===== config.mk =====
export PLATFORM = ihp-sg13g2
export DESIGN_NAME = td4_exec_ctrl
export DESIGN_NICKNAME = d
export VERILOG_FILES = /design/src/rtl/td4_ctrl_pkg.sv /design/src/rtl/td4_tick_div.sv /design/src/rtl/td4_exec_ctrl.sv
export SDC_FILE = /design/constraint.sdc
export NUM_CORES = 1
export LEC_CHECK = 0
export CORE_MARGIN = 22
export CORE_UTILIZATION = 50
export CTS_CLUSTER_DIAMETER = 200
export DETAILED_ROUTE_END_ITERATION = 8
export DONT_BUFFER_PORTS = 1
export GPL_ROUTABILITY_DRIVEN = 0
export GPL_TIMING_DRIVEN = 0
export PLACE_DENSITY = 0.7
export REMOVE_ABC_BUFFERS = 1
export SLEW_MARGIN = 20
export SYNTH_ARGS = -nofsm -noshare
export SYNTH_HDL_FRONTEND = slang
export SYNTH_SLANG_ARGS = --single-unit

===== constraint.sdc =====
create_clock -name clk -period 1.25 [get_ports clk]
set_input_delay 0.0625 -clock clk [delete_from_list [all_inputs] [get_ports clk]]
set_output_delay 0.0625 -clock clk [all_outputs]
set_load 0.02 [all_outputs]

===== src/rtl/td4_ctrl_pkg.sv =====
// Shared definitions for the TD4 execution controller: state encodings,
// speed-select encodings and the instruction counter width.
package td4_ctrl_pkg;

  typedef enum logic [1:0] {
    S_RESET = 2'd0,
    S_HALT  = 2'd1,
    S_RUN   = 2'd2,
    S_STEP  = 2'd3
  } ctrl_state_e;

  // speed_sel: full rate, DIV_FAST, and two codes that both mean DIV_SLOW
  localparam logic [1:0] SPD_FULL     = 2'd0;
  localparam logic [1:0] SPD_FAST     = 2'd1;
  localparam logic [1:0] SPD_SLOW     = 2'd2;
  localparam logic [1:0] SPD_SLOW_ALT = 2'd3;

  localparam int INSN_CNT_W = 16;

endpackage


===== src/rtl/td4_tick_div.sv =====
// Rate divider for the TD4 execution controller. Produces a combinational
// tick once every N cycles (N = 1, DIV_FAST or DIV_SLOW). The cycle in which
// clear is high counts as position 0, so the first tick after a clear lands
// N-1 cycles later. speed_sel is only sampled at position 0, so a rate change
// takes effect at the next wrap.
module td4_tick_div
  import td4_ctrl_pkg::*;
#(
  parameter int DIV_FAST = 4,
  parameter int DIV_SLOW = 16
) (
  input  logic       clk,
  input  logic       rst,
  input  logic       clear,
  input  logic [1:0] speed_sel,
  output logic       tick
);

  localparam int MAX_DIV = (DIV_FAST > DIV_SLOW) ? DIV_FAST : DIV_SLOW;
  localparam int CW      = $clog2(MAX_DIV + 1);

  logic [CW-1:0] cnt_q;
  logic [CW-1:0] n_q;
  logic [CW-1:0] pos;
  logic [CW-1:0] n;

  function automatic logic [CW-1:0] div_for(input logic [1:0] sel);
    case (sel)
      SPD_FULL: div_for = CW'(1);
      SPD_FAST: div_for = CW'(DIV_FAST);
      default:  div_for = CW'(DIV_SLOW);
    endcase
  endfunction

  // Current position in the period and the divisor in force for it
  always_comb begin
    pos  = clear ? '0 : cnt_q;
    n    = (pos == '0) ? div_for(speed_sel) : n_q;
    tick = (pos == n - CW'(1));
  end

  // Advance the position, wrapping after the tick; hold the sampled divisor
  always_ff @(posedge clk) begin
    if (!rst) begin
      cnt_q <= '0;
      n_q   <= CW'(1);
    end else begin
      cnt_q <= tick ? '0 : pos + CW'(1);
      n_q   <= n;
    end
  end

endmodule


===== src/rtl/td4_exec_ctrl.sv =====
// Execution controller for the 4-bit TD4 core: owns the core reset and a
// one-cycle clock enable, and implements run / halt / single-step / divided
// rate execution. Optional breakpoint support is compiled in with the macro
// TD4_BREAKPOINT_EN (adds bp_en, bp_addr and bp_hit).
module td4_exec_ctrl
  import td4_ctrl_pkg::*;
#(
  parameter int RST_CYCLES = 4,
  parameter int DIV_FAST   = 4,
  parameter int DIV_SLOW   = 16
) (
  input  logic                  clk,
  input  logic                  rst,
  input  logic                  cmd_run,
  input  logic                  cmd_halt,
  input  logic                  cmd_step,
  input  logic                  cmd_reset,
  input  logic [1:0]            speed_sel,
  input  logic [3:0]            pc,
`ifdef TD4_BREAKPOINT_EN
  input  logic                  bp_en,
  input  logic [3:0]            bp_addr,
  output logic                  bp_hit,
`endif
  output logic                  cpu_ce,
  output logic                  cpu_rst_n,
  output logic [1:0]            state,
  output logic [INSN_CNT_W-1:0] insn_cnt
);

  localparam int              RCW      = $clog2(RST_CYCLES) + 1;
  localparam logic [RCW-1:0]  RST_LAST = RCW'(RST_CYCLES - 1);

  ctrl_state_e    state_q;
  ctrl_state_e    state_d;
  logic [RCW-1:0] rcnt_q;
  logic [RCW-1:0] rcnt_d;
  logic           tick;
  logic           div_clear;
  logic           ce_d;
  logic           rst_n_d;
  logic           bp_trip;

  assign state = state_q;

  td4_tick_div #(
    .DIV_FAST (DIV_FAST),
    .DIV_SLOW (DIV_SLOW)
  ) u_div (
    .clk       (clk),
    .rst       (rst),
    .clear     (div_clear),
    .speed_sel (speed_sel),
    .tick      (tick)
  );

`ifdef TD4_BREAKPOINT_EN
  logic       first_q;
  logic [3:0] bp_pc;

  // cpu_ce is registered, so the pulse decided now executes next cycle. If
  // the core is being enabled this cycle its pc will already have advanced
  // by then; compare against that address (sequential flow assumed).
  assign bp_pc   = cpu_ce ? pc + 4'd1 : pc;
  assign bp_trip = (state_q == S_RUN) && !cmd_reset && !cmd_halt && tick &&
                   bp_en && (bp_pc == bp_addr) && !first_q;

  // Exempt the first pulse after entering run; sticky breakpoint flag
  always_ff @(posedge clk) begin
    if (!rst) begin
      first_q <= 1'b0;
      bp_hit  <= 1'b0;
    end else begin
      if (ce_d)           first_q <= 1'b0;
      else if (div_clear) first_q <= 1'b1;
      if (bp_trip)                               bp_hit <= 1'b1;
      else if (cmd_run || cmd_step || cmd_reset) bp_hit <= 1'b0;
    end
  end
`else
  logic pc_unused;
  assign pc_unused = ^pc;
  assign bp_trip   = 1'b0;
`endif

  // State register
  always_ff @(posedge clk) begin
    if (!rst) begin
      state_q <= S_RESET;
      rcnt_q  <= '0;
    end else begin
      state_q <= state_d;
      rcnt_q  <= rcnt_d;
    end
  end

  // Next-state logic; cmd_reset overrides everything, halt beats step beats run
  always_comb begin
    state_d = state_q;
    case (state_q)
      S_RESET: if (rcnt_q == RST_LAST) state_d = S_HALT;
      S_HALT: begin
        if (cmd_halt)      state_d = S_HALT;
        else if (cmd_step) state_d = S_STEP;
        else if (cmd_run)  state_d = S_RUN;
      end
      S_RUN: begin
        if (cmd_halt)     state_d = S_HALT;
        else if (bp_trip) state_d = S_HALT;
      end
      S_STEP:  state_d = S_HALT;
      default: state_d = S_RESET;
    endcase
    if (cmd_reset) state_d = S_RESET;
  end

  // Output decode for the next cycle, divider clear and reset counter
  always_comb begin
    div_clear = (state_q != S_RUN) && (state_d == S_RUN);
    ce_d      = (state_d == S_STEP) || ((state_d == S_RUN) && tick);
    rst_n_d   = (state_d != S_RESET);
    rcnt_d    = ((state_q == S_RESET) && !cmd_reset) ? rcnt_q + RCW'(1) : '0;
  end

  // Registered outputs; insn_cnt survives cmd_reset and wraps naturally
  always_ff @(posedge clk) begin
    if (!rst) begin
      cpu_ce    <= 1'b0;
      cpu_rst_n <= 1'b0;
      insn_cnt  <= '0;
    end else begin
      cpu_ce    <= ce_d;
      cpu_rst_n <= rst_n_d;
      if (cpu_ce) insn_cnt <= insn_cnt + INSN_CNT_W'(1);
    end
  end

endmodule


===== ihp-sg13g2_excerpts/config.mk =====
# From ihp-sg13g2/config.mk (excerpt)
# A value set with ?= is a default, which the design's own settings replace.
export DONT_USE_CELLS += \
sg13g2_lgcp_1 \
sg13g2_sighold \
sg13g2_slgcp_1 \
sg13g2_dfrbp_2
export MIN_ROUTING_LAYER    ?= Metal2
export MAX_ROUTING_LAYER    ?= Metal5

===== ihp-sg13g2_excerpts/tech.lef =====
# From ihp-sg13g2/lef/sg13g2_tech.lef (excerpt)
LAYER Metal1
  TYPE ROUTING ;
  DIRECTION HORIZONTAL ;
  PITCH 0.42 ;
  WIDTH 0.16 ;
END Metal1
LAYER Metal2
  TYPE ROUTING ;
  DIRECTION VERTICAL ;
  PITCH 0.48 ;
  WIDTH 0.20 ;
END Metal2
LAYER Metal3
  TYPE ROUTING ;
  DIRECTION HORIZONTAL ;
  PITCH 0.42 ;
  WIDTH 0.20 ;
END Metal3
LAYER Metal4
  TYPE ROUTING ;
  DIRECTION VERTICAL ;
  PITCH 0.48 ;
  WIDTH 0.20 ;
END Metal4
LAYER Metal5
  TYPE ROUTING ;
  DIRECTION HORIZONTAL ;
  PITCH 0.42 ;
  WIDTH 0.20 ;
END Metal5
# From ihp-sg13g2/lef/sg13g2_stdcell.lef (excerpt)
SITE CoreSite
  CLASS CORE ;
  SIZE 0.48 BY 3.78 ;
END CoreSite

===== ihp-sg13g2_excerpts/setRC.tcl =====
# From ihp-sg13g2/setRC.tcl (excerpt)
# Resistance in kohm and capacitance in pF, per um of wire. Final timing uses extracted values instead.
set_layer_rc -layer Metal2 -resistance 2.53519E-03 -capacitance 1.69121E-04
set_layer_rc -layer Metal3 -resistance 1.54329E-03 -capacitance 1.82832E-04
set_layer_rc -layer Metal4 -resistance 6.31424E-04 -capacitance 1.66454E-04
set_layer_rc -layer Metal5 -resistance 6.84051E-04 -capacitance 8.57431E-05
set_wire_rc -signal -resistance 2.07259E-03 -capacitance 1.73072E-04
set_wire_rc -clock -resistance 2.48603E-03 -capacitance 1.44812E-04

===== ihp-sg13g2_excerpts/cells.lib =====
/* An excerpt, not the whole library; the values are those that the flow read. It holds, for a
   selection of cell families, the type with the most instances after synthesis (run 1). Some cells
   of the worst setup path after layout (run 1) are included. Some of that path's arcs have their
   delay table, with only the index points near the path's slews and loads. The other tables are
   samples, cut to their first index points. Everything else is left out. */
/* ihp-sg13g2/lib/sg13g2_stdcell_typ_1p20V_25C.lib */
library (sg13g2_stdcell_typ_1p20V_25C) {
  delay_model : table_lookup;
  capacitive_load_unit (1,pf);
  leakage_power_unit : "1pW";
  time_unit : "1ns";
  voltage_unit : "1V";
  input_threshold_pct_fall : 50;
  input_threshold_pct_rise : 50;
  nom_temperature : 25;
  nom_voltage : 1.2;
  output_threshold_pct_fall : 50;
  output_threshold_pct_rise : 50;
  slew_lower_threshold_pct_fall : 20;
  slew_lower_threshold_pct_rise : 20;
  slew_upper_threshold_pct_fall : 80;
  slew_upper_threshold_pct_rise : 80;
  operating_conditions (sg13g2_stdcell_typ_1p20V_25C) {
    process : 1;
    temperature : 25;
    voltage : 1.2;
  }
  lu_table_template (TIMING_DELAY_7x7ds1) {
    variable_1 : input_net_transition;
    variable_2 : total_output_net_capacitance;
  }
  power_lut_template (passive_POWER_7x1ds1) {
    variable_1 : input_transition_time;
  }
  cell (sg13g2_and2_1) {
    area : 9.072;
    cell_leakage_power : 137.61;
    pin (X) {
      direction : "output";
      function : "(A*B)";
    }
    pin (A) {
      direction : "input";
      capacitance : 0.00254256;
      rise_capacitance : 0.00254437;
      fall_capacitance : 0.00254074;
    }
    pin (B) {
      direction : "input";
      capacitance : 0.00253612;
      rise_capacitance : 0.0025895;
      fall_capacitance : 0.00248274;
    }
  }
  cell (sg13g2_and4_2) {
    area : 16.3296;
    pin (X) {
      direction : "output";
      function : "(A*B*C*D)";
      timing () {
        related_pin : "D";
        timing_sense : positive_unate;
        timing_type : combinational;
        cell_rise (TIMING_DELAY_7x7ds1) {
          index_1 ("0.0966, 0.174");
          index_2 ("0.001, 0.0468");
          values ( \
            "0.1966, 0.295924", \
            "0.218312, 0.318436" \
          );
        }
      }
    }
    pin (A) {
      direction : "input";
      capacitance : 0.00237367;
      rise_capacitance : 0.00236495;
      fall_capacitance : 0.0023824;
    }
    pin (B) {
      direction : "input";
      capacitance : 0.00249258;
      rise_capacitance : 0.00253172;
      fall_capacitance : 0.00245345;
    }
    pin (C) {
      direction : "input";
      capacitance : 0.00249039;
      rise_capacitance : 0.00253879;
      fall_capacitance : 0.00244199;
    }
    pin (D) {
      direction : "input";
      capacitance : 0.0024971;
      rise_capacitance : 0.00255491;
      fall_capacitance : 0.00243929;
    }
  }
  cell (sg13g2_dfrbpq_1) {
    area : 48.9888;
    cell_leakage_power : 510.516;
    pin (Q) {
      direction : "output";
      function : "IQ";
    }
    pin (CLK) {
      direction : "input";
      capacitance : 0.00276968;
      rise_capacitance : 0.00296935;
      fall_capacitance : 0.00253673;
      internal_power () {
        rise_power (passive_POWER_7x1ds1) {
          index_1 ("0.0186, 0.0966, 0.174");
          values ( \
            "0.0110468, 0.0106605, 0.0106869" \
          );
        }
      }
    }
    pin (D) {
      direction : "input";
      capacitance : 0.00141962;
      rise_capacitance : 0.00140953;
      fall_capacitance : 0.00142972;
    }
    pin (RESET_B) {
      direction : "input";
      capacitance : 0.00508666;
      rise_capacitance : 0.00509659;
      fall_capacitance : 0.00507838;
    }
    ff (IQ,IQN) {
      clear : "RESET_B'";
      clocked_on : "CLK";
      next_state : "D";
    }
  }
  cell (sg13g2_dfrbpq_2) {
    area : 50.8032;
    pin (Q) {
      direction : "output";
      function : "IQ";
      timing () {
        related_pin : "CLK";
        timing_sense : non_unate;
        timing_type : rising_edge;
        cell_rise (TIMING_DELAY_7x7ds1) {
          index_1 ("0.0186, 0.0966, 0.174");
          index_2 ("0.001, 0.0468, 0.078");
          values ( \
            "0.167479, 0.239245, 0.282804", \
            "0.205028, 0.276785, 0.320311", \
            "0.230715, 0.302456, 0.345941" \
          );
        }
      }
    }
    pin (CLK) {
      direction : "input";
      capacitance : 0.00277906;
      rise_capacitance : 0.00297907;
      fall_capacitance : 0.00254571;
    }
    pin (D) {
      direction : "input";
      capacitance : 0.00142328;
      rise_capacitance : 0.00141333;
      fall_capacitance : 0.00143324;
    }
    pin (RESET_B) {
      direction : "input";
      capacitance : 0.00513072;
      rise_capacitance : 0.00514108;
      fall_capacitance : 0.00512209;
    }
    ff (IQ,IQN) {
      clear : "RESET_B'";
      clocked_on : "CLK";
      next_state : "D";
    }
  }
  cell (sg13g2_nor3_2) {
    area : 16.3296;
    pin (Y) {
      direction : "output";
      function : "!(A+B+C)";
      timing () {
        related_pin : "C";
        timing_sense : negative_unate;
        timing_type : combinational;
        cell_rise (TIMING_DELAY_7x7ds1) {
          index_1 ("0.0186, 0.0966, 0.174, 0.3294");
          index_2 ("0.001, 0.0468, 0.078");
          values ( \
            "0.0462979, 0.253526, 0.390759", \
            "0.0695274, 0.282839, 0.420789", \
            "0.0837911, 0.313448, 0.451341", \
            "0.103388, 0.372808, 0.514885" \
          );
        }
      }
    }
    pin (A) {
      direction : "input";
      capacitance : 0.00575969;
      rise_capacitance : 0.00569391;
      fall_capacitance : 0.00582547;
    }
    pin (B) {
      direction : "input";
      capacitance : 0.0057518;
      rise_capacitance : 0.00575015;
      fall_capacitance : 0.00575344;
    }
    pin (C) {
      direction : "input";
      capacitance : 0.00557185;
      rise_capacitance : 0.00574315;
      fall_capacitance : 0.00540054;
    }
  }
  cell (sg13g2_xnor2_1) {
    area : 14.5152;
    cell_leakage_power : 194.767;
    pin (Y) {
      direction : "output";
      function : "!(A^B)";
      timing () {
        related_pin : "B";
        timing_sense : non_unate;
        timing_type : combinational;
        cell_rise (TIMING_DELAY_7x7ds1) {
          index_1 ("0.0966, 0.174");
          index_2 ("0.001, 0.0234");
          values ( \
            "0.0754391, 0.216223", \
            "0.0931871, 0.250497" \
          );
        }
      }
    }
    pin (A) {
      direction : "input";
      capacitance : 0.00562179;
      rise_capacitance : 0.00565498;
      fall_capacitance : 0.0055886;
    }
    pin (B) {
      direction : "input";
      capacitance : 0.00508831;
      rise_capacitance : 0.00510961;
      fall_capacitance : 0.00506701;
    }
  }
}

---- The excerpt's cells in the synthesized netlist (run 1) ----
instances and area
  library cell      count  area of all instances (um^2)
  dfrbpq_1          33     1616.6
  and2_1            20     181.4
  xnor2_1           19     275.8
  nor3_2            1      16.3
  other types (22)  100    954.4
  total             173    3044.6

---- Worst setup path after layout (run 1), arc by arc ----
With extracted wires. A load is pins plus wire; the timer also models wire resistance, so a delay can differ from the table's value at that load.
start of the path
  path kind ............................... register -> register
  clock arrival at the launching flip-flop .. 0.2172 ns
arc by arc
  library cell  pins    transitions  wire delay to the input (ns)  input transition (ns)  load capacitance (pF)  cell delay (ns)
  dfrbpq_2      CLK->Q  rise->rise   0.0000                        0.0403                 0.0403                 0.2392
  nand4_1       C->Y    rise->fall   0.0005                        0.0918                 0.0108                 0.1828
  nor3_2        C->Y    fall->rise   0.0001                        0.1547                 0.0087                 0.1183
  and4_2        D->X    rise->rise   0.0001                        0.1069                 0.0307                 0.2637
  nand4_1       C->Y    rise->fall   0.0004                        0.0982                 0.0064                 0.1492
  xnor2_1       B->Y    fall->rise   0.0001                        0.1219                 0.0034                 0.0967
  and2_1        A->X    rise->rise   0.0000                        0.0738                 0.0025                 0.0938
end of the path
  arrival time ............................ 1.3620 ns
  required time ........................... 1.3531 ns
  path slack .............................. -0.0089 ns

==> flow_summary_export.csv, run 1 <==
group,metric,value,unit
route,drt-total-wl,4800,um
layout,layout_common_cells,"tiehi, dfrbpq_1, and2_1",
sta,worstMarginPinSlew,0.263,ns
clocking,cts_hold_buf,4,
sta,timing.final.crit_period,1.26,ns
floorplanning,core-area,0.00588,mm2
layout,drive_gt1_share,11.1,%
yosys,synth.cell_area,0.00304,mm2
placed_design,post-dp-hpwl,3430,um
sta,skew,0.00311,ns
floorplanning,n_tap_cell,0,
worst_setup_path,cp_num_buf_inv,0,
clocking,cts-root-buf,"buf_4",
clocking,clockBufferDepth,2,
worst_setup_path,end_kind,"flip-flop",
status,outcome,"complete, but fails checks",
yosys,yosysWarnings,1,
layout,syn2layout_area_growth,18.9,%
sta,setup_viol,1,
grt,use_metal3,6.78,%
route,drtPass1Iterations,4,
grt,metal4_usage,0.0329,%
sta,slew_viol_final,0,
clocking,clk_pin_slew_worst_paths,0.04,ns
route,postRouteAntennaNets,0,
floorplanning,die_y,122,um
grt,grt_pass1_wl,7560,um
grt,grt_usage,4.85,%
layout,layout_commonest_cell,"tiehi",
floorplanning,start_util,51.8,%
grt,globalRoute.busiestLayer,"Metal2",
worst_setup_path,crit_fanout,8,
clocking,clock_latency,0.22,ns
route,drc,0,
clocking,htree_levels,3,
sta,hold_violations,23,
power,peakVddDrop,6.53,mV
yosys,synth-seq-area-share,53.1,%
power,pwr_density_cell,677,mW/mm2
placed_design,io_buffers,0,
grt,overflow,0,
yosys,synth_area_leaders,"dfrbpq_1, xnor2_1, and2_1",
sta,whs,-0.0737,ns
hold_path,hold_class,"primary input to flip-flop",
sta,final.setup.worst_slack,-0.00889,ns
floorplanning,rows,20,
sta,slew_headroom,89.5,%
grt,antenna_found_initial,0,
route,routedWlPerCell,20.5,um
sta,rsz0062_at_grt,"true",
clocking,clock-sinks,33,
power,p_leak,159,nW
worst_setup_path,cp.arrival,1.36,ns
layout,num_antenna_cells,0,
flow_run,drv_cap,0,
grt,grt_max_degree,25,
sta,fanout_violations,0,
grt,metal2_usage,13.5,%
clocking,cts_tree,"built",
floorplanning,num_io_pins,32,
layout,final_util,61.6,%
yosys,yosysTopAreaCell,"dfrbpq_1",
yosys,syn_avg_cell_area,17.6,um2
yosys,yosys_register_bits,33,
yosys,syn_inst,173,
yosys,yosys.area.top_type_share,53.1,%
worst_setup_path,crit_family,"simple AND/OR/NAND/NOR gates",
worst_setup_path,cp_slowest_cell,"and4_2",
placed_design,dp_worst_setup_slack,-0.286,ns
worst_setup_path,required,1.35,ns
route,viasPerCell,5.35,
status,violations,"hold timing, setup timing",
floorplanning,die_area,0.0149,mm2
floorplanning,die_w,122,um
worst_setup_path,cp_slowest_stage_delay,0.26,ns
sta,fmax,0.794,GHz
route,vias,1253,
worst_setup_path,worstSetupPathType,"flip-flop to flip-flop",
sta,min_period_over_period,101,%
worst_setup_path,path_common_cell,"nand4_1",
yosys,ys_types,26,
worst_setup_path,cp_cell_sequence,"nand4_1 > nor3_2 > and4_2 > nand4_1 > xnor2_1 > and2_1",
route,dr.first_iter.drc_count,69,
worst_setup_path,critPathLaunchType,"flip-flop",
grt,grt_pass1_vias,1214,
clocking,cts_buffers,9,
layout,layout.nets,241,
## what timing repair did
item	in CTS	in global routing
endpoints found under the setup margin	19	16
hold endpoints to repair	27	23
setup buffers	7	6
resized for setup	8	7
pin swaps	10	8
## logic make-up (layout without fill, tap and decap cells)
group | count (synthesis) | in the layout | share of synthesized area (%)
other | 1 | 33 | 0.238
flip-flops | 33 | 33 | 53.1
AND/OR/NAND/NOR | 89 | 89 | 26.5
AO/OA/AOI/OAI | 13 | 13 | 4.29
multiplexers | 1 | 1 | 0.596
XOR/XNOR | 27 | 27 | 12.9
buffers and inverters | 9 | 38 | 2.44
## per-stage QoR
stage               instance area, um2  hold slack (ns)  setup TNS [ns]  power (W)  std cells
floorplan                         3220            0.143          -0.187    0.00183        200
global placement                  3220            0.160           -2.17    0.00187        200
detailed placement                3230            0.161           -2.75    0.00189        201
CTS                               3550          -0.0774          -0.112    0.00245        228
global route                      3620          -0.0852          -0.677    0.00257        234
finish                            3620          -0.0737        -0.00889    0.00245        234
## worst register-to-register path, delay by kind of cell, from the launching register on
family	cells	stage delay, ns
and+or+nand+nor	5	0.80
DFF	1	0.24
xor gates and xnor gates	1	0.10
## cells in the mapped netlist
library cell   n
buf_8          1
nor4_1         3
and2_1        20
and3_1         5
xnor2_1       19
nor2b_1        5
mux2_1         1
xor2_1         8
inv_1          4
nor3_2         1
nand3b_1       1
or4_1          1
buf_1          4
a21oi_1        1
and4_1         1
nand2b_1       6
nor2_1        14
nand2_1       15
nor3_1         5
nand4_1        3
a221oi_1       1
nand3_1        9
a21o_1         2
o21ai_1        9
tiehi          1
dfrbpq_1      33
## registers in the layout, indices dropped and copies added, names as in the netlist
name,count
cpu_ce,1
cpu_rst_n,1
insn_cnt,16
rcnt_q,3
state,2
u_div.cnt_q,5
u_div.n_q,5
## power by group
group | total [W] | internal (W) | switching [W]
Clock | 0.000539 | 0.000280 | 0.000258
Sequential | 0.00155 | 0.00151 | 0.0000475
Combinational | 0.000360 | 0.000175 | 0.000185
## worst paths after layout
| check | start | to | slack [ns] | depth (start not counted) |
|---|---|---|---|---|
| setup / recovery | insn_cnt[1] | insn_cnt[15] | -0.009 | 6 |
| setup reg to reg | insn_cnt[1] | insn_cnt[15] | -0.009 | 6 |
| hold reg to reg | rcnt_q[0] | rcnt_q[0] | 0.28 | 1 |
| hold / removal | rst | u_div.n_q[2] | -0.07 | 1 |
## layout make-up
cell class | instances | area, um2
inverter | 4 | 21.8
sequential | 33 | 1630
clock buffer | 9 | 131
tie | 33 | 240
clock inverter | 7 | 38.1
fill | 302 | 2260
timing repair buffer | 18 | 171
multi-input combinational | 130 | 1390
## routing by layer
metal | vias to the layer above | routed length, um
Metal1 | 682 | -
Metal2 | 552 | 2770
Metal3 | 19 | 1930
Metal4 | 0 | 96
Metal5 | - | 0
Note: power is estimated with default switching activity, not from simulation.
==> run 2, diff against run 1 <==
--- a/config.mk
+++ b/config.mk
@@ -5,14 +5,17 @@
 export SDC_FILE = /design/constraint.sdc
 export NUM_CORES = 1
 export LEC_CHECK = 0
+export CELL_PAD_IN_SITES_DETAIL_PLACEMENT = 0
+export CELL_PAD_IN_SITES_GLOBAL_PLACEMENT = 1
+export CORE_ASPECT_RATIO = 1.75
 export CORE_MARGIN = 22
-export CORE_UTILIZATION = 50
+export CORE_UTILIZATION = 44
 export CTS_CLUSTER_DIAMETER = 200
 export DETAILED_ROUTE_END_ITERATION = 8
 export DONT_BUFFER_PORTS = 1
 export GPL_ROUTABILITY_DRIVEN = 0
 export GPL_TIMING_DRIVEN = 0
-export PLACE_DENSITY = 0.7
+export PLACE_DENSITY_LB_ADDON = 0.1
 export REMOVE_ABC_BUFFERS = 1
 export SLEW_MARGIN = 20
 export SYNTH_ARGS = -nofsm -noshare
==> run 2 against run 1 <==
  * The flow finishes with violations (hold timing)
  * Worst setup slack better by 0.014 ns
  * First-iteration DRC count increased by 1.4%
  * Critical path type unchanged
  * Clock skew grew 0.0010 ns
  * Die area up 11%
  * Flip-flop and latch count unchanged
  * Hold slack worse by 0.0027 ns
  * Utilization is 7.2 points lower
  * Critical path depth stayed put
==> flow_summary_export.csv, run 2 (synthesis results as in run 1) <==
group,metric,value,unit
floorplanning,n_tap_cell,0,
power,p_leak,203,nW
sta,min_period_over_period,99.6,%
floorplanning,die_y,154,um
layout,largestRegisters,"insn_cnt (16), u_div.cnt_q (5), u_div.n_q (5)",
layout,layout_common_cells,"tiehi, dfrbpq_1, and2_1",
sta,setup_viol,0,
route,wl_metal3,1780,um
floorplanning,die_area,0.0165,mm2
route,metal4_wirelength,85,um
layout,largest_reg_flops,16,
layout,top_register,"insn_cnt",
power,pwr_density_cell,680,mW/mm2
layout,fillers,377,
route,postRouteAntennaNets,0,
layout,regArea,0.00163,mm2
clocking,clock_latency,0.22,ns
floorplanning,num_io_pins,32,
floorplanning,rows,28,
sta,slew_viol_final,0,
clocking,clk_pin_slew_worst_paths,0.04,ns
layout,multi_input_area,0.00139,mm2
grt,overflow,0,
clocking,htree_levels,3,
route,vias,1219,
route,viasPerCell,5.32,
placed_design,post-dp-hpwl,3560,um
worst_setup_path,worstSetupPathType,"flip-flop to flip-flop",
sta,fanout_violations,0,
grt,antenna_found_initial,0,
clocking,cts_buffers,9,
layout,syn2layout_area_growth,18.0,%
placed_design,dp.cells,201,
layout,layout_commonest_cell,"tiehi",
route,drtPass1Iterations,4,
status,outcome,"complete, but fails checks",
route,dr.first_iter.drc_count,70,
clocking,clock-sinks,33,
floorplanning,die_w,107,um
layout,fin_cells,229,
grt,grt_pass1_wl,7760,um
grt,grt_pass1_vias,1215,
route,drc,0,
sta,fmax,0.803,GHz
hold_path,hold_class,"primary input to flip-flop",
flow_run,drv_cap,0,
route,routedWlPerCell,21.3,um
power,peakVddDrop,4.44,mV
sta,skew,0.00414,ns
clocking,cts-root-buf,"buf_4",
placed_design,place_area,0.00323,mm2
sta,timing.final.crit_period,1.25,ns
placed_design,io_buffers,0,
floorplanning,start_util,46.1,%
sta,whs,-0.0764,ns
worst_setup_path,required,1.36,ns
floorplanning,core-area,0.00660,mm2
layout,num_antenna_cells,0,
layout,drive_gt1_share,12.2,%
route,wl_metal2,3020,um
clocking,cts_tree,"built",
grt,grt_max_degree,25,
sta,rsz0062_at_grt,"true",
sta,slew_headroom,91.0,%
clocking,cts_hold_buf,6,
grt,grt_usage,4.54,%
route,top_layer_used,"Metal4",
layout,layout.nets,236,
worst_setup_path,critPathLaunchType,"flip-flop",
clocking,clockBufferDepth,2,
sta,hold_violations,23,
status,violations,"hold timing",
route,drt-total-wl,4890,um
worst_setup_path,crit_fanout,7,
worst_setup_path,end_kind,"flip-flop",
layout,stdcell_area,0.00359,mm2
worst_setup_path,cp.arrival,1.35,ns
sta,worstMarginPinSlew,0.226,ns
==> run 2: final cells by class <==
| class | count | share of cell area (%) |
|---|---|---|
| flip-flops and latches | 33 | 45.4 |
| multi-input cells | 130 | 38.7 |
| tie cells | 33 | 6.67 |
| repair buffers | 13 | 3.94 |
| clock buffers | 9 | 3.64 |
| clock inverters | 7 | 1.06 |
| inverters | 4 | 0.606 |
==> run 2: final timing paths <==
| kind | from | to | slack (ns) | cells past startpoint |
|---|---|---|---|---|
| min reg2reg | rcnt_q[0] | rcnt_q[0] | 0.28 | 1 |
| max | cpu_ce | insn_cnt[15] | 0.005 | 6 |
| min | rst | u_div.n_q[4] | -0.08 | 1 |
| max reg2reg | cpu_ce | insn_cnt[15] | 0.005 | 6 |
==> run 2: stage by stage <==
stage	util (%)	TNS (ns)	total power (W)	setup WS [ns]	hold WS, ns
after floorplan	-	-0.187	0.00183	-0.0842	0.143
after global placement	48.8	-2.39	0.00188	-0.253	0.162
after detailed placement	48.9	-2.69	0.00189	-0.274	0.164
after CTS	54.0	-0.0460	0.00245	-0.0301	-0.0810
after global routing	54.4	-0.367	0.00255	-0.0904	-0.0841
final	54.4	0	0.00244	0.00490	-0.0764
==> run 2: worst max-delay path, stage by stage (launching register included) <==
cell,delay (ns)
dfrbpq_2,0.24
nand4_1,0.18
nor3_2,0.11
and4_2,0.24
nand4_1,0.15
xnor2_1,0.11
and2_1,0.10
==> run 2: power by group <==
part	internal (W)	switching, W	total [W]
sequential	0.00151	0.0000438	0.00155
clock	0.000280	0.000255	0.000535
combinational	0.000174	0.000183	0.000357
==> run 2: timing repair <==
action	in CTS	in global routing
setup buffers	5	5
pin swaps	4	10
hold endpoints to repair	29	19
setup endpoints to repair	19	17
gates resized for setup	7	11
==> run 2: routing by layer <==
layer | global-route usage [%] | up-vias
Metal4 | 0 | 0
Metal3 | 6.02 | 18
Metal2 | 12.9 | 528
Metal1 | - | 673
Metal5 | 0 | -
==> run 3, diff against run 2 <==
--- a/config.mk
+++ b/config.mk
@@ -20,4 +20,5 @@
 export SLEW_MARGIN = 20
 export SYNTH_ARGS = -nofsm -noshare
 export SYNTH_HDL_FRONTEND = slang
+export SYNTH_HIERARCHICAL = 1
 export SYNTH_SLANG_ARGS = --single-unit
==> run 3 against run 2 <==
  * The run ends with setup timing unresolved
  * First-iteration DRC count fell by 23%
  * Clock power grew 2%
  * Sequential power barely moved
  * Sequential share of layout area is 4.3 points lower
  * Utilization up 1.3 points
  * Wire length is 23% higher
  * Clock skew is essentially flat
  * Global-route usage rose by 0.76 points
  * Synthesized cell count up 12%
  * Cell area rose by 10%
  * Largest cell class unchanged
==> flow_summary_export.csv, run 3 <==
group,metric,value,unit
floorplanning,num_io_pins,32,
worst_setup_path,r2r-end,"cpu_ce",
sta,slew_headroom,88.0,%
power,peakVddDrop,4.04,mV
grt,grt_max_degree,9,
worst_setup_path,crit_family,"simple AND/OR/NAND/NOR gates",
yosys,synth_common_cells,"dfrbpq_1, nor2_1, xnor2_1, inv_1, nor3_1",
flow_run,drv_cap,0,
sta,fmax,0.627,GHz
sta,slew_viol_final,0,
power,total_power,0.00268,W
route,postRouteAntennaNets,0,
layout,fillers,423,
worst_setup_path,worstSetupPathType,"flip-flop to flip-flop",
sta,final.setup.worst_slack,-0.345,ns
clocking,cts-root-buf,"buf_4",
worst_setup_path,cp.arrival,1.69,ns
hold_path,hold_class,"primary input to flip-flop",
yosys,yosys_register_bits,33,
worst_setup_path,rrSetupSlack,-0.35,ns
power,p_int,0.00209,W
power,p_sw_share,22.0,%
clocking,clk_pin_slew_worst_paths,0.04,ns
worst_setup_path,critPathLaunchType,"flip-flop",
yosys,yosysWarnings,4,
hold_path,hold_start,"rst",
yosys,synth.most_common_cell,"dfrbpq_1",
placed_design,place_area,0.00343,mm2
yosys,ys_types,29,
layout,layout_commonest_cell,"tiehi",
layout,layout.nets,271,
status,violations,"setup timing",
route,dr.first_iter.drc_count,54,
route,viasPerCell,5.42,
route,routedWlPerCell,22.7,um
yosys,yosysTopAreaCell,"dfrbpq_1",
route,drc,0,
worst_setup_path,crit_fanout,7,
worst_setup_path,required,1.35,ns
worst_setup_path,r2r_start,"state[0]",
layout,stdcell_area,0.00396,mm2
route,vias,1430,
power,p_seq_share,58.4,%
layout,syn2layout_area_growth,21.5,%
sta,rsz0062_at_grt,"true",
power,pwr_density_cell,678,mW/mm2
layout,drive_gt1_share,15.5,%
sta,timing.final.crit_period,1.60,ns
worst_setup_path,end_kind,"flip-flop",
worst_setup_path,r2r_cells,13,
worst_setup_path,cp_num_buf_inv,4,
yosys,synth.cell_area,0.00326,mm2
yosys,syn_avg_cell_area,16.9,um2
clocking,clockBufferDepth,2,
hold_path,hold_path_depth,2,
floorplanning,rows,29,
worst_setup_path,cp_slowest_stage_delay,0.26,ns
grt,grt_pass1_wl,9680,um
floorplanning,core-area,0.00710,mm2
worst_setup_path,cp_slowest_cell,"dfrbpq_2",
floorplanning,start_util,45.8,%
sta,min_period_over_period,128,%
floorplanning,die_area,0.0172,mm2
grt,overflow,0,
yosys,synth_ff_type,"dfrbpq_1",
worst_setup_path,cp_cell_sequence,"inv_2 > nor3_2 > nand3b_1 > a221oi_1 > buf_2 > nor3_2 > a22oi_1 > or4_1 > nand3_1 > a221oi_1 > buf_2 > inv_2 > a21oi_2",
yosys,synth_area_leaders,"dfrbpq_1, xnor2_1, nor2_1",
clocking,clock-sinks,33,
power,combPwrFrac,21.3,%
route,drt-total-wl,5990,um
floorplanning,die_y,158,um
grt,antenna_found_initial,0,
route,drtPass1Iterations,4,
floorplanning,n_tap_cell,0,
placed_design,io_buffers,0,
clocking,clock_latency,0.22,ns
clocking,cts_buffers,9,
sta,skew,0.00389,ns
hold_path,hold_path_end,"insn_cnt[15]",
layout,top_register,"insn_cnt",
layout,largest_reg_flops,16,
power,clockPowerShare,20.3,%
sta,worstMarginPinSlew,0.300,ns
floorplanning,die_w,109,um
sta,hold_violations,0,
yosys,yosys.area.top_type_share,49.7,%
sta,setup_viol,8,
power,p_leak,207,nW
grt,grt_usage,5.30,%
layout,num_antenna_cells,0,
layout,largestRegisters,"insn_cnt (16), u_div/cnt_q (5), u_div/n_q (5)",
grt,grt_pass1_vias,1456,
yosys,synth-seq-area-share,49.7,%
status,outcome,"complete, but fails checks",
clocking,cts_tree,"built",
clocking,htree_levels,3,
placed_design,post-dp-hpwl,4440,um
power,switching_power,0.000590,W
sta,fanout_violations,0,
yosys,syn_inst,193,
layout,layout_common_cells,"tiehi, nor2_1, dfrbpq_1",
[run 3: cell types whose count changed after synthesis, sizes merged, moves of 3 or more]
cell,delta
o21ai,-3
a221oi,+3
nor3,+6
nor4,+8
nand2,-6
nor2,+17
inv,+10
xor2,-3
a21oi,+5
and2,-19
and3,-4
[run 3: power by group through the flow]
stage | registers (W) | clock network (W) | logic [W]
after floorplan | 0.00158 | 0 | 0.000308
after global placement | 0.00159 | 0 | 0.000358
after detailed placement | 0.00158 | 0 | 0.000401
after CTS | 0.00156 | 0.000570 | 0.000540
after global routing | 0.00157 | 0.000618 | 0.000625
final | 0.00157 | 0.000545 | 0.000573
[run 3: layout make-up]
| type | count | area [um2] | area share, % |
|---|---|---|---|
| Sequential cell | 33 | 1630 | 41.1 |
| Timing Repair Buffer | 30 | 350 | 8.85 |
| Clock buffer | 9 | 131 | 3.30 |
| Clock inverter | 7 | 38.1 | 0.963 |
| Tie cell | 33 | 240 | 6.06 |
| Inverter | 14 | 79.8 | 2.02 |
| Multi-Input combinational cell | 138 | 1490 | 37.7 |
[run 3: how the worst max path moves through the flow]
| stage | startpoint | endpoint | slack [ns] | cells past startpoint |
|---|---|---|---|---|
| global placement | state[0] | cpu_ce | -1.05 | 9 |
| floorplan | state[0] | cpu_ce | -0.56 | 11 |
| global route | state[0] | cpu_ce | -0.52 | 13 |
| detailed placement | state[0] | cpu_ce | -0.78 | 11 |
| CTS | state[0] | u_div/cnt_q[1] | -0.34 | 12 |
| finish | state[0] | cpu_ce | -0.35 | 13 |
[run 3: logic make-up after synthesis]
| logic type | Yosys count | synth area share [%] |
|---|---|---|
| buffers and inverters | 20 | 6.08 |
| xor gates and xnor gates | 23 | 10.3 |
| AOI/OAI and AO/OA | 17 | 5.63 |
| DFF | 33 | 49.7 |
| muxes | 2 | 1.11 |
| and+or+nand+nor | 96 | 26.8 |
| other | 2 | 0.446 |
[run 3: per-layer routing]
| metal | global-route usage (%) | vias up | routed length (um) |
|---|---|---|---|
| Metal5 | 0 | - | 0 |
| Metal4 | 0 | 0 | 113 |
| Metal3 | 6.20 | 25 | 1960 |
| Metal2 | 16.7 | 617 | 3920 |
| Metal1 | - | 788 | - |
[run 3: timing repair]
| item | CTS | global route |
|---|---|---|
| pin swaps | 9 | 6 |
| hold buffers | 8 | 0 |
| endpoints found under the setup margin | 14 | 16 |
| resized for setup | 20 | 9 |
| endpoints found under the hold margin | 12 | 0 |
| setup buffers | 9 | 3 |
[run 3: stage by stage]
step | TNS (ns) | cells | worst slack [ns] | hold slack [ns] | utilization, %
after detailed placement | -5.38 | 228 | -0.779 | 0.170 | 48.3
final | -2.00 | 264 | -0.345 | 0.0571 | 55.7
after floorplan | -3.83 | 218 | -0.563 | 0.158 | -
after CTS | -2.00 | 261 | -0.339 | 0.0479 | 54.7
after global routing | -3.42 | 264 | -0.522 | 0.0460 | 55.7
after global placement | -10.99 | 218 | -1.05 | 0.167 | 47.3
